<file path="config.mk">
export PLATFORM = asap7
export DESIGN_NAME = nibble_mul_seq
export DESIGN_NICKNAME = d
export VERILOG_FILES = /design/src/rtl/nibble_mul_seq.sv
export SDC_FILE = /design/constraint.sdc
export NUM_CORES = 1
export LEC_CHECK = 0
export BUFFER_PORTS_ARGS = -buffer_cell BUFx2_ASAP7_75t_R
export CAP_MARGIN = 40
export CORE_MARGIN = 1
export CORE_UTILIZATION = 35
export CORNER = TC
export CTS_BUF_LIST = BUFx2_ASAP7_75t_R BUFx4_ASAP7_75t_R BUFx8_ASAP7_75t_R
export CTS_CLUSTER_DIAMETER = 5
export CTS_CLUSTER_SIZE = 24
export DETAILED_ROUTE_END_ITERATION = 8
export PLACE_DENSITY = 0.56
export SKIP_LAST_GASP = 1
export SLEW_MARGIN = 25
export SYNTH_ARGS = -nofsm -noshare
export SYNTH_HDL_FRONTEND = slang
export SYNTH_SLANG_ARGS = --single-unit
</file>
<file path="constraint.sdc">
# times in ps, capacitances in fF
create_clock -name clk -period 1010 [get_ports clk]
set_input_delay 50.5 -clock clk [delete_from_list [all_inputs] [get_ports clk]]
set_output_delay 50.5 -clock clk [all_outputs]
set_load 3 [all_outputs]
</file>
<file path="src/rtl/nibble_mul_seq.sv">
`timescale 1ns/1ps
// nibble_mul_seq: serial 8x8 approximate multiplier. One shared 4x4
// sub-multiplier is issued the four nibble quadrants (LL, LH, HL, HH) in turn
// and the shifted partial products are summed into a wrapping 16-bit result.
// Optional build macro: NIBBLE_MUL_ZERO_SKIP_EN. When defined, a quadrant
// with a zero nibble operand is not issued and completes in one cycle.
//
// state | meaning
// IDLE  | waiting for operands, in_ready high
// RUN   | walking quadrants q=0..3 through the sub-multiplier
// DONE  | result presented on out_prod, waiting for out_ready
module nibble_mul_seq #(
  parameter logic [3:0] QMODE   = 4'b1100,
  parameter int         SUB_LAT = 0
) (
  input  logic        clk,
  input  logic        rst_n,
  input  logic        in_valid,
  output logic        in_ready,
  input  logic [7:0]  in_a,
  input  logic [7:0]  in_b,
  output logic        out_valid,
  input  logic        out_ready,
  output logic [15:0] out_prod,
  output logic        busy,
  output logic        sub_req,
  output logic [3:0]  sub_a,
  output logic [3:0]  sub_b,
  output logic        sub_mode,
  input  logic [7:0]  sub_prod
);

  typedef enum logic [1:0] {IDLE, RUN, DONE} state_t;

  localparam logic [1:0] LAT_LAST = 2'(SUB_LAT);

  state_t      state;
  logic [7:0]  a_r;
  logic [7:0]  b_r;
  logic [15:0] acc;
  logic [1:0]  q;
  logic [1:0]  lat_cnt;
  logic        issued;

  logic [1:0]  ld_q;
  logic [3:0]  ld_a;
  logic [3:0]  ld_b;
  logic        ld_skip;
  logic [15:0] term;
  logic [15:0] acc_sum;
  logic        sample;

  // Operands for the quadrant about to be issued: the first one on entry to
  // RUN, afterwards the one following the quadrant that is completing.
  always_comb begin
    ld_q = issued ? (q + 2'd1) : q;
    ld_a = ld_q[1] ? a_r[7:4] : a_r[3:0];
    ld_b = ld_q[0] ? b_r[7:4] : b_r[3:0];
`ifdef NIBBLE_MUL_ZERO_SKIP_EN
    ld_skip = (ld_a == 4'h0) || (ld_b == 4'h0);
`else
    ld_skip = 1'b0;
`endif
  end

  // Shifted partial product of the current quadrant; a skipped quadrant adds 0.
  always_comb begin
    term = 16'h0000;
    if (sub_req) begin
      case (q)
        2'd0:    term = {8'h00, sub_prod};
        2'd1,
        2'd2:    term = {4'h0, sub_prod, 4'h0};
        default: term = {sub_prod, 8'h00};
      endcase
    end
    acc_sum = acc + term;
    sample  = issued && (!sub_req || (lat_cnt == LAT_LAST));
  end

  // Control FSM with registered handshake and sub-multiplier outputs.
  always_ff @(posedge clk) begin
    if (!rst_n) begin
      state     <= IDLE;
      in_ready  <= 1'b1;
      out_valid <= 1'b0;
      out_prod  <= 16'h0000;
      busy      <= 1'b0;
      sub_req   <= 1'b0;
      sub_a     <= 4'h0;
      sub_b     <= 4'h0;
      sub_mode  <= 1'b0;
      a_r       <= 8'h00;
      b_r       <= 8'h00;
      acc       <= 16'h0000;
      q         <= 2'd0;
      lat_cnt   <= 2'd0;
      issued    <= 1'b0;
    end else begin
      case (state)
        IDLE: begin
          in_ready <= 1'b1;
          if (in_valid) begin
            a_r      <= in_a;
            b_r      <= in_b;
            acc      <= 16'h0000;
            q        <= 2'd0;
            lat_cnt  <= 2'd0;
            issued   <= 1'b0;
            in_ready <= 1'b0;
            busy     <= 1'b1;
            state    <= RUN;
          end
        end
        RUN: begin
          if (!issued || (sample && (q != 2'd3))) begin
            sub_a    <= ld_a;
            sub_b    <= ld_b;
            sub_mode <= QMODE[ld_q];
            sub_req  <= !ld_skip;
            lat_cnt  <= 2'd0;
            issued   <= 1'b1;
            if (issued) begin
              acc <= acc_sum;
              q   <= q + 2'd1;
            end
          end else if (sample) begin
            acc       <= acc_sum;
            out_prod  <= acc_sum;
            out_valid <= 1'b1;
            sub_req   <= 1'b0;
            state     <= DONE;
          end else begin
            lat_cnt <= lat_cnt + 2'd1;
          end
        end
        DONE: begin
          if (out_ready) begin
            out_valid <= 1'b0;
            busy      <= 1'b0;
            in_ready  <= 1'b1;
            state     <= IDLE;
          end
        end
        default: state <= IDLE;
      endcase
    end
  end

endmodule

</file>
# ---- Yosys cells after proc, flatten, opt, wreduce, memory -nomap -nowiden
# Cells that the tools add are included.
dict set report op_classes {
  add_sub_neg 3
  mul 0
  div 0
  magnitude_cmp 1
  eq_ne 13
  shift 0
  muxes 37
  bitwise_logic 1
  n_reduce_logical 25
}
# op count
set ops {}
lappend ops {{two-way mux 16 bit} 5}
lappend ops {{case mux 16 bit (2 select lines)} 2}
lappend ops {{two-way mux 2 bit} 9}
lappend ops {{adder 16 bit} 1}
lappend ops {{!= test 2 bit, second input constant} 6}
lappend ops {{AND reduction 3 bit} 4}
lappend ops {{AND reduction 4 bit} 3}
lappend ops {{two-way mux 1 bit} 11}
lappend ops {{!= test 3 bit, second input constant} 3}
lappend ops {{two-way mux 4 bit} 2}
lappend ops {{case mux 1 bit (2 select lines)} 4}
lappend ops {{case mux 2 bit (2 select lines)} 2}
lappend ops {{AND reduction 2 bit} 4}
lappend ops {{nonzero test 2 bit} 4}
lappend ops {{logical NOT 2 bit} 3}
lappend ops {{case mux 2 bit (3 select lines)} 1}
lappend ops {{adder 2 x 1 -> 2 bit, second input constant} 2}
lappend ops {{equality test 2 x 1 -> 1 bit, second input constant} 2}
lappend ops {{equality test 2 bit, second input constant} 2}
lappend ops {{less-than comparator 2 x 3 -> 1 bit, second input constant} 1}
lappend ops {{binary-select mux 1 bit (select 2 bit)} 1}
lappend ops {{logical AND 1 bit} 2}
lappend ops {{logical NOT 1 bit} 2}
lappend ops {{logical OR 1 bit} 2}
lappend ops {{2 further kinds} 2}
dict set report word_totals {
  regBits 68
  latch_bits 0
  ram_bits 0
  romBits 0
  input_bits 28
  word_cells 95
  n_memories 0
}

# ---- Logic depth before layout (Yosys ltp)
# Gate-level depths: netlist of the first run.
dict set report logic_depth {
  depth_word 8
  ltp_mapped 10
}

# ---- Least setup slack after synthesis of the first run
# No wires, ideal clock.
dict set report synth_timing {
  path_type {reg2reg}
  start {register q[0]}
  end {register acc[11]}
  setup_time_ps 19.5
  t_arrival_ps 366.0
  slack_ps 624.5
  stages_incl_launch_ff 11
  n_path_buf 1
  cell_sequence {DFFHQNx1 -> BUFx6f -> XOR2x2 -> AOI22x1 -> OR3x1 -> OA211x2 -> OR3x1 -> OA21x2 -> OA21x2 -> XNOR2x2 -> AO21x1}
}
dict set report synth_between {
  elab_chain_cells 8
  elab_cells_between_ends 17
  classes_between {add/sub (1); eq/ne (5); mux (6); reduce/logical (5)}
}
# element line_no
set synth_lines {}
lappend synth_lines {{start: declaration} 41} ;# logic [1:0] q;
lappend synth_lines {{start signal: assignment} 125} ;# q <= q + 2'd1;
lappend synth_lines {{equality test 2 x 1 -> 1 bit or equality test 2 bit (tied branches)} 70} ;# case (q)
lappend synth_lines {{OR reduction 2 bit} 70}
lappend synth_lines {{case mux 16 bit (2 select lines)} 70}
lappend synth_lines {{two-way mux 16 bit} 69} ;# if (sub_req) begin
lappend synth_lines {{adder 16 bit} 77} ;# acc_sum = acc + term;
lappend synth_lines {{two-way mux 16 bit (on tied branches)} {127, 123}}
lappend synth_lines {{two-way mux 16 bit} 116} ;# if (!issued || (sample && (q != 2'd3))) begin
lappend synth_lines {{case mux 16 bit (2 select lines)} 100} ;# case (state)
lappend synth_lines {{end signal: assignment} 124} ;# acc <= acc_sum;
lappend synth_lines {{end signal: assignment} 128} ;# acc <= acc_sum;
lappend synth_lines {{end: declaration} 40} ;# logic [15:0] acc;
# Several ways; a longest one is shown, not always the timed one. The select of a mux whose other input is x is not followed.
# A chain may end at the register's enable or synchronous reset.

# ---- Worst setup path after layout of the first run
dict set report layout_timing {
  start {register sub_req}
  end {register out_prod[12]}
}
dict set report layout_between {
  elab_chain_cells 7
  elab_cells_between_ends 9
  classes_between {add/sub (1); mux (1); bitwise (1); reduce/logical (6)}
}
# element line_no
set layout_lines {}
lappend layout_lines {{start: declaration} 26} ;# output logic sub_req,
lappend layout_lines {{start signal: assignment} 120} ;# sub_req <= !ld_skip;
lappend layout_lines {{parallel branches: the longest is 7 deep, another holds adder 16 bit} -}
lappend layout_lines {{end signal: assignment} 129} ;# out_prod <= acc_sum;
lappend layout_lines {{end: declaration} 24} ;# output logic [15:0] out_prod,
# Several ways; the timed one is not identified.

==> results.py, run 1 <==
metrics = {
    "cts": {
        "ctsResizeCount": 0,
        "cts.path.max_buffers": 2,
        "worstSkewPairLatency_ps": 64,
        "cts_tree": "done",
        "cts_setup_buffers": 0,
        "htreeDepth": 3,
        "cts.sinks": 68,
        "numCtsBuffers": 9,
        "clk_pin_slew_ps": 24,
        "ctsHoldBuffers": 0,
        "cts-root-buf": "BUFx4",
    },
    "timing": {
        "fin_worst_skew_ps": 3.92,
        "slew_viol_final": 0,
        "setup_viol": 0,
        "relSlewSlack": 0.369,
        "setup_ws_ps": 496,
        "hold_slack_ps": 15.7,
        "fmax_ghz": 1.94,
        "worst_pin_slew_ps": 202,
        "rsz0062_at_grt": "no",
        "tns_ps": 0,
        "hold_viol": 0,
        "period_share": 0.509,
        "min_period_ps": 514,
    },
    "logic_synthesis": {
        "synth_ff_type": "DFFHQNx1",
        "yosys.area_share.simple": 0.248,
        "yosys_warnings": 1,
        "synth_top_area_frac": 0.323,
        "syn_area_per_cell_um2": 0.121,
        "synth-seq-cells": 68,
        "ys_seq_area_frac": 0.323,
        "syn_area_um2": 61.3,
        "synth_cells": 507,
        "synth_comb_area_leader": "compound AO/OA/AOI/OAI gates",
        "ys_types": 29,
        "synth_adder_area_share": 0.0150,
        "netlist.top_cell.by_area": "DFFHQNx1",
        "synth-xor-area-share": 0.0683,
        "synth_nets": 535,
        "synthTopCellsByArea": "DFFHQNx1 32%, OA211x2 8.8%, AO21x1 5.6%, OA21x2 5.0%, XNOR2x2 5.0%",
        "postSynth.asyncResetShare": 0,
        "synth_compound_area_frac": 0.265,
    },
    "global_route": {
        "grt_pass1_vias": 4314,
        "grt_max_degree": 44,
        "grt_pass1_wl_um": 2130,
        "grt-ovfl-total": 0,
        "grt_usage": 0.0722,
    },
    "drt": {
        "wl_m4_um": 116,
        "first_pass_iters": 4,
        "avgRoutedWirePerCell_um": 2.08,
        "route.m3.wl_um": 654,
        "initialDrtViolationCount": 114,
        "vias_per_cell": 7.00,
        "dr_total_vias": 4558,
        "finalWirelength_um": 1350,
        "highest_layer": "M5",
        "ant_nets": 0,
        "drc": 0,
        "m2_length_um": 550,
    },
    "place": {
        "place_hpwl_um": 975,
        "portBuffers": 56,
        "place_congestion": 0.538,
        "dpl_worst_slack_ps": 501,
    },
    "worst_setup_path": {
        "end_kind": "flip-flop",
        "critical_path_arrival_ps": 573,
        "critPathKind": "flip-flop to flip-flop",
        "required_ps": 1069,
        "r2r_slack_ps": 496,
        "cp-start-kind": "flip-flop",
        "crit_path_max_fanout": 23,
        "worstRegToRegCells": 9,
    },
    "run_status": {
        "status": "complete, no violations",
    },
    "final_layout": {
        "diodes": 0,
        "fin_util": 0.400,
        "finish.net_count": 578,
        "drive_above_1_share": 0.407,
        "n_fill_cell": 861,
        "multiInputGateArea_um2": 36.5,
        "syn_to_final_growth_pct": 11.4,
        "regArea_um2": 19.8,
    },
    "pwr": {
        "vdd_drop_max_uv": 617,
        "total_power_mw": 0.163,
        "power.density_mw_per_mm2": 2390,
        "p_leak_nw": 65.8,
    },
    "die": {
        "die-area_um2": 232,
        "fp.coreArea_um2": 171,
        "rows": 48,
        "die_x_um": 15.2,
        "die_h_um": 15.2,
        "start_util": 0.359,
        "ios": 57,
    },
    "worst_hold_path": {
        "hold_path.class": "primary input to flip-flop",
        "min_path_cells": 2,
    },
    "flow_run": {
        "drv_cap": 0,
    },
}
[stage by stage]
| stage | instance area [um2] | instances |
|---|---|---|
| after global placement | 66.2 | 633 |
| after detailed placement | 66.8 | 635 |
| after CTS | 68.3 | 651 |
| after floorplan | 61.3 | 507 |
| after global routing | 68.3 | 651 |
| final | 68.3 | 651 |
[cells in the final DEF (no fill, tap or decap)]
master / n
XOR2x2: 6
AO21x1: 39
BUFx2: 56
OA33x2: 2
OR4x1: 9
NOR3x1: 6
AND4x1: 9
OAI21x1: 14
DFFHQNx1: 68
BUFx3: 2
OR2x2: 13
BUFx8: 1
AND3x1: 30
INVx3: 1
OA21x2: 30
MAJx2: 7
OR5x1: 1
INVx5: 1
AOI22x1: 7
AO221x1: 1
BUFx12f: 1
INVx2: 2
NOR2x1: 15
AO22x1: 2
INVx1: 63
AO32x1: 7
BUFx16f: 1
INVx4: 2
BUFx4: 9
AND5x1: 1
OA211x2: 46
AND2x2: 27
AOI21x1: 2
XNOR2x1: 1
OR3x1: 23
NAND2x1: 31
XNOR2x2: 19
[path summary, 6_finish.rpt]
path                                from      endpoint
worst max-delay path             sub_req  out_prod[12]
worst min-delay path             in_a[7]        a_r[7]
worst min register to register  in_ready      in_ready
worst max register to register   sub_req  out_prod[12]
[cells by family (layout without fill, tap and decap cells)]
logic type | after synthesis | in the layout
adder cells (fa/ha/maj) | 7 | 7
flip-flops | 68 | 68
AND/OR/NAND/NOR | 165 | 165
AO/OA/AOI/OAI | 150 | 150
XOR/XNOR | 26 | 26
buffers and inverters | 91 | 139
[state kept, by name, indices dropped and copies added, names as in the netlist, 2 cells and up]
| name | cells |
|---|---|
| lat_cnt | 2 |
| q | 2 |
| b_r | 8 |
| state | 2 |
| a_r | 8 |
| out_prod | 16 |
| sub_a | 4 |
| acc | 16 |
| sub_b | 4 |
[worst max-delay path, cell delays in order, from the launching register on]
cell      delay [ps]
DFFHQNx1         137
NOR3x1            79
AO32x1            58
XNOR2x1           30
OR3x1             39
OR4x1             42
OAI21x1           30
NOR2x1            21
OA211x2           36
OR3x1             30
[per-layer routing]
layer	global-route usage	up-vias
M6	0	0
M5	0.0163	0
M4	0.0302	26
M2	0.161	2466
M7	0	-
M1	-	1852
M3	0.144	214
[synthesized netlist by cell type (all sizes together) (9+ instances only)]
library cell  instances
OR2                  13
OA21                 30
OR3                  23
AND3                 30
AND2                 27
BUF                  28
OR4                   9
DFFHQN               68
NOR2                 15
OAI21                14
AO21                 39
OA211                46
XNOR2                20
INV                  63
AND4                  9
NAND2                31
[power by group]
part	total (mW)	switching [mW]	internal [mW]	leakage, nW
Sequential	0.0852	0.00262	0.0826	15.1
Combinational	0.0252	0.0131	0.0120	48.9
Clock	0.0527	0.0310	0.0217	1.82
Total	0.163	0.0468	0.116	65.8
[cell type report]
cell class / count / share of cell area
sequential: 68 / 0.290
timing repair buffer: 60 / 0.0708
multi-input combinational: 348 / 0.535
tap: 96 / 0.0410
clock inverter: 6 / 0.00683
clock buffer: 10 / 0.0160
inverter: 63 / 0.0403
Power figures use the tool's default switching activity.
==> inputs of run 2 (changes only) <==
==> constraint.sdc (replaced) <==
# times in ps, capacitances in fF
create_clock -name clk -period 520 [get_ports clk]
set_input_delay 26 -clock clk [delete_from_list [all_inputs] [get_ports clk]]
set_output_delay 26 -clock clk [all_outputs]
set_load 3 [all_outputs]
==> results.py, run 2 (synthesis gave the netlist of run 1 again) <==
metrics = {
    "run_status": {
        "status": "complete, no violations",
    },
    "drt": {
        "vias_per_cell": 7.06,
        "initialDrtViolationCount": 96,
        "avgRoutedWirePerCell_um": 2.03,
        "drc": 0,
        "first_pass_iters": 3,
        "dr_total_vias": 4739,
        "finalWirelength_um": 1360,
        "ant_nets": 0,
    },
    "final_layout": {
        "fin_area_um2": 69.9,
        "final_cell_mix": "73 x BUFx2, 68 x DFFHQNx1, 63 x INVx1",
        "drive_above_1_share": 0.428,
        "diodes": 0,
        "finish.net_count": 598,
        "syn_to_final_growth_pct": 14.0,
        "layout_commonest_cell": "BUFx2",
        "final-instance-count-excl-fill": 671,
        "largestRegisters": "acc x16, out_prod x16",
    },
    "timing": {
        "worst_pin_slew_ps": 187,
        "relSlewSlack": 0.415,
        "hold_viol": 0,
        "hold_slack_ps": 8.50,
        "rsz0062_at_grt": "no",
        "min_period_ps": 436,
        "period_share": 0.838,
        "setup_ws_ps": 84.3,
        "fin_worst_skew_ps": 3.91,
        "setup_viol": 0,
        "fmax_ghz": 2.30,
        "tns_ps": 0,
        "slew_viol_final": 0,
    },
    "cts": {
        "cts-root-buf": "BUFx4",
        "numCtsBuffers": 9,
        "cts.sinks": 68,
        "cts.path.max_buffers": 2,
        "ctsResizeCount": 0,
        "ctsHoldBuffers": 16,
        "cts_tree": "done",
        "worstSkewPairLatency_ps": 64,
        "htreeDepth": 3,
        "clk_pin_slew_ps": 24,
        "cts_setup_buffers": 0,
    },
    "worst_setup_path": {
        "cp-start-kind": "flip-flop",
        "cp_common_cell": "AO21x1",
        "critical_path_arrival_ps": 496,
        "r2r_slack_ps": 84,
        "end_kind": "flip-flop",
        "crit_path_max_fanout": 10,
        "critical-path-max-stage-delay_ps": 90,
        "worstPathCellList": "NOR3x1 > AO32x1 > XNOR2x1 > OR3x1 > OR4x1 > OAI21x1 > AO21x1 > XNOR2x2 > AO21x1",
        "required_ps": 580,
        "critPathKind": "flip-flop to flip-flop",
        "cp_slowest_cell": "DFFHQNx1",
    },
    "place": {
        "place_hpwl_um": 998,
        "dpl_worst_slack_ps": 88.2,
        "place_area_um2": 67.0,
        "portBuffers": 56,
        "place_congestion": 0.553,
        "dp.cells": 638,
    },
    "flow_run": {
        "drv_cap": 0,
    },
    "pwr": {
        "power.density_mw_per_mm2": 4660,
        "vdd_drop_max_uv": 1460,
        "p_leak_nw": 67.6,
    },
    "die": {
        "rows": 48,
        "die-area_um2": 232,
        "start_util": 0.359,
        "die_h_um": 15.2,
        "die_x_um": 15.2,
        "ios": 57,
        "fp.coreArea_um2": 171,
    },
    "global_route": {
        "grt_pass1_wl_um": 2160,
        "grt_pass1_vias": 4364,
        "grt_usage": 0.0730,
        "grt-ovfl-total": 0,
        "grt_max_degree": 32,
    },
    "worst_hold_path": {
        "hold_path.class": "primary input to flip-flop",
    },
}
-- run 2: cell count changes in the layout (fill, tap and decap cells not counted) --
| cell | before | now |
|---|---|---|
| INVx2 | 2 | 0 |
| INVx4 | 2 | 1 |
| INVx5 | 1 | 0 |
| INVx3 | 1 | 3 |
| BUFx8 | 1 | 2 |
| BUFx16f | 1 | 0 |
| BUFx3 | 2 | 5 |
| BUFx12f | 1 | 2 |
| INVx6 | 0 | 1 |
| BUFx2 | 56 | 73 |
-- run 2: critical path, delay by kind of cell (launching register included) --
kind / cells / cell delay, ps
xor+xnor: 2 / 66
simple gates: 3 / 140
compound gates: 4 / 132
flops: 1 / 90
-- run 2: through the flow --
step / utilization / power, mW
after detailed placement: 0.392 / 0.221
after global placement: 0.389 / 0.220
after floorplan: - / 0.210
after global routing: 0.409 / 0.336
final: 0.409 / 0.326
after CTS: 0.409 / 0.329
-- run 2: final timing paths --
check	start	to	cells past startpoint
setup / recovery	q[0]	out_prod[14]	9
hold / removal	in_a[3]	a_r[3]	3
setup reg to reg	q[0]	out_prod[14]	9
hold reg to reg	in_ready	in_ready	2
-- run 2: final cells by class --
type / instances / area, um2
clock inverters: 5 / 0.423
multi-input cells: 348 / 36.5
well taps: 96 / 2.80
repair buffers: 80 / 6.28
flip-flops and latches: 68 / 19.8
clock buffers: 11 / 1.27
inverters: 63 / 2.76
fillers: 874 / 101
-- run 2: routing by layer --
| layer | GRT usage | part of all wire | wire length [um] |
|---|---|---|---|
| M7 | 0 | 0 | 0 |
| M6 | 0 | 0 | 0 |
| M5 | 0.0197 | 0.023 | 32 |
| M4 | 0.0259 | 0.087 | 119 |
| M3 | 0.144 | 0.48 | 656 |
| M2 | 0.165 | 0.41 | 555 |
-- run 2: where the power goes --
| part | internal (mW) | switching (mW) | total (mW) |
|---|---|---|---|
| Combinational | 0.0249 | 0.0271 | 0.0521 |
| Clock | 0.0485 | 0.0610 | 0.109 |
| Sequential | 0.160 | 0.00410 | 0.164 |
==> inputs of run 3 (changes only) <==
==> constraint.sdc (replaced) <==
# times in ps, capacitances in fF
create_clock -name clk -period 418 [get_ports clk]
set_input_delay 20.9 -clock clk [delete_from_list [all_inputs] [get_ports clk]]
set_output_delay 20.9 -clock clk [all_outputs]
set_load 3 [all_outputs]
==> results.py, run 3 (synthesis gave the netlist of run 1 again) <==
metrics = {
    "run_status": {
        "status": "complete, no violations",
    },
    "global_route": {
        "grt_max_degree": 50,
        "grt_usage": 0.0743,
        "grt_pass1_wl_um": 2200,
        "busiest_layer": "M2",
        "grt-ovfl-total": 0,
        "m2_usage": 0.168,
        "grtUsagem3": 0.150,
        "grt_use_m4": 0.0275,
        "grt_pass1_vias": 4455,
    },
    "final_layout": {
        "diodes": 0,
        "syn_to_final_growth_pct": 16.2,
        "regArea_um2": 19.8,
        "n_fill_cell": 871,
        "largestRegisters": "acc x16, out_prod x16",
        "final_cell_mix": "88 x BUFx2, 68 x DFFHQNx1, 63 x INVx1",
        "multiInputGateArea_um2": 36.5,
        "finish.net_count": 623,
        "layout_commonest_cell": "BUFx2",
        "drive_above_1_share": 0.451,
        "fin_util": 0.417,
    },
    "die": {
        "die_h_um": 15.2,
        "rows": 48,
        "ios": 57,
        "die-area_um2": 232,
        "die_x_um": 15.2,
        "fp.coreArea_um2": 171,
        "start_util": 0.359,
    },
    "worst_setup_path": {
        "worstPathCellList": "XOR2x2 > AOI22x1 > OR3x1 > OA211x2 > OR3x1 > OA21x2 > OA21x2 > OA211x2 > OR3x1",
        "critPathKind": "flip-flop to flip-flop",
        "critical-path-max-stage-delay_ps": 68,
        "required_ps": 478,
        "cp_num_buf_inv": 0,
        "end_kind": "flip-flop",
        "r2r_slack_ps": 13,
        "cp-start-kind": "flip-flop",
        "crit_family": "compound AO/OA/AOI/OAI gates",
        "critical_path_arrival_ps": 466,
        "cp_common_cell": "OR3x1",
        "cp_slowest_cell": "DFFHQNx1",
        "crit_path_max_fanout": 9,
    },
    "cts": {
        "numCtsBuffers": 9,
        "cts.sinks": 68,
        "htreeDepth": 3,
        "worstSkewPairLatency_ps": 64,
        "cts-root-buf": "BUFx4",
        "clk_pin_slew_ps": 24,
        "cts_tree": "done",
        "cts.path.max_buffers": 2,
    },
    "timing": {
        "fin_worst_skew_ps": 4.48,
        "slew_viol_final": 0,
        "min_period_ps": 405,
        "setup_viol": 0,
        "tns_ps": 0,
        "rsz0062_at_grt": "no",
        "relSlewSlack": 0.457,
        "fmax_ghz": 2.47,
        "worst_pin_slew_ps": 174,
        "period_share": 0.970,
        "hold_viol": 0,
    },
    "worst_hold_path": {
        "hold_path.class": "primary input to flip-flop",
    },
    "drt": {
        "vias_per_cell": 6.95,
        "avgRoutedWirePerCell_um": 2.00,
        "finalWirelength_um": 1390,
        "dr_total_vias": 4830,
        "drc": 0,
        "initialDrtViolationCount": 123,
        "first_pass_iters": 2,
        "ant_nets": 0,
    },
    "pwr": {
        "p_leak_nw": 69.5,
        "total_power_mw": 0.394,
        "vdd_drop_max_uv": 1420,
        "power.density_mw_per_mm2": 5530,
    },
    "flow_run": {
        "drv_cap": 0,
    },
    "place": {
        "place_congestion": 0.561,
        "portBuffers": 56,
        "place_hpwl_um": 1000,
    },
}
[run 3: changes by cell type in the layout (fill, tap and decap cells not counted), sizes merged]
cell  change
BUF      +23
INV       +1
[run 3: path summary, 6_finish.rpt]
check / from / to / depth (start not counted)
min: out_ready / state[1] / 4
max: q[1] / acc[13] / 9
max reg2reg: q[1] / acc[13] / 9
min reg2reg: in_ready / in_ready / 2
[run 3: per-layer routing]
metal,wire length [um],share of wire
M2,582,0.42
M3,681,0.49
M4,99,0.071
M5,26,0.019
M6,0,0
M7,0,0
[run 3: layout make-up]
| type | instances | area share |
|---|---|---|
| Timing Repair Buffer | 105 | 0.111 |
| Sequential cell | 68 | 0.278 |
| Clock buffer | 9 | 0.0129 |
| Clock inverter | 6 | 0.00696 |
| Inverter | 63 | 0.0387 |
| Multi-Input combinational cell | 348 | 0.513 |
| Tap cell | 96 | 0.0393 |
[run 3: where the power goes]
group | leakage (nW) | internal (mW) | switching, mW
logic | 52.8 | 0.0328 | 0.0350
registers | 15.1 | 0.200 | 0.00470
clock network | 1.64 | 0.0454 | 0.0766
total | 69.5 | 0.278 | 0.116
[run 3: worst reg2reg max path, stage delays in order, from the launching register on]
cell and delay, ps:
DFFHQNx1 68, XOR2x2 59, AOI22x1 26, OR3x1 39
OA211x2 38, OR3x1 39, OA21x2 36, OA21x2 35
OA211x2 34, OR3x1 29
[run 3: metrics by stage]
step,area [um2],std cells,setup WS (ps),hold slack [ps]
3_5_place_dp,67.4,647,11.5,56.7
5_1_grt,71.2,695,2.35,0.289
4_1_cts,70.1,679,8.11,0.439
2_1_floorplan,61.3,507,32.5,40.3
6_report,71.2,695,12.5,5.15
3_3_place_gp,67.4,647,18.1,56.9
[run 3: repair_timing]
item                                   in CTS  in global routing
hold buffers                               17                 15
setup endpoints to repair                   0                  4
resized for setup                           0                  0
endpoints found under the hold margin      17                 15
setup buffers                               0                  1
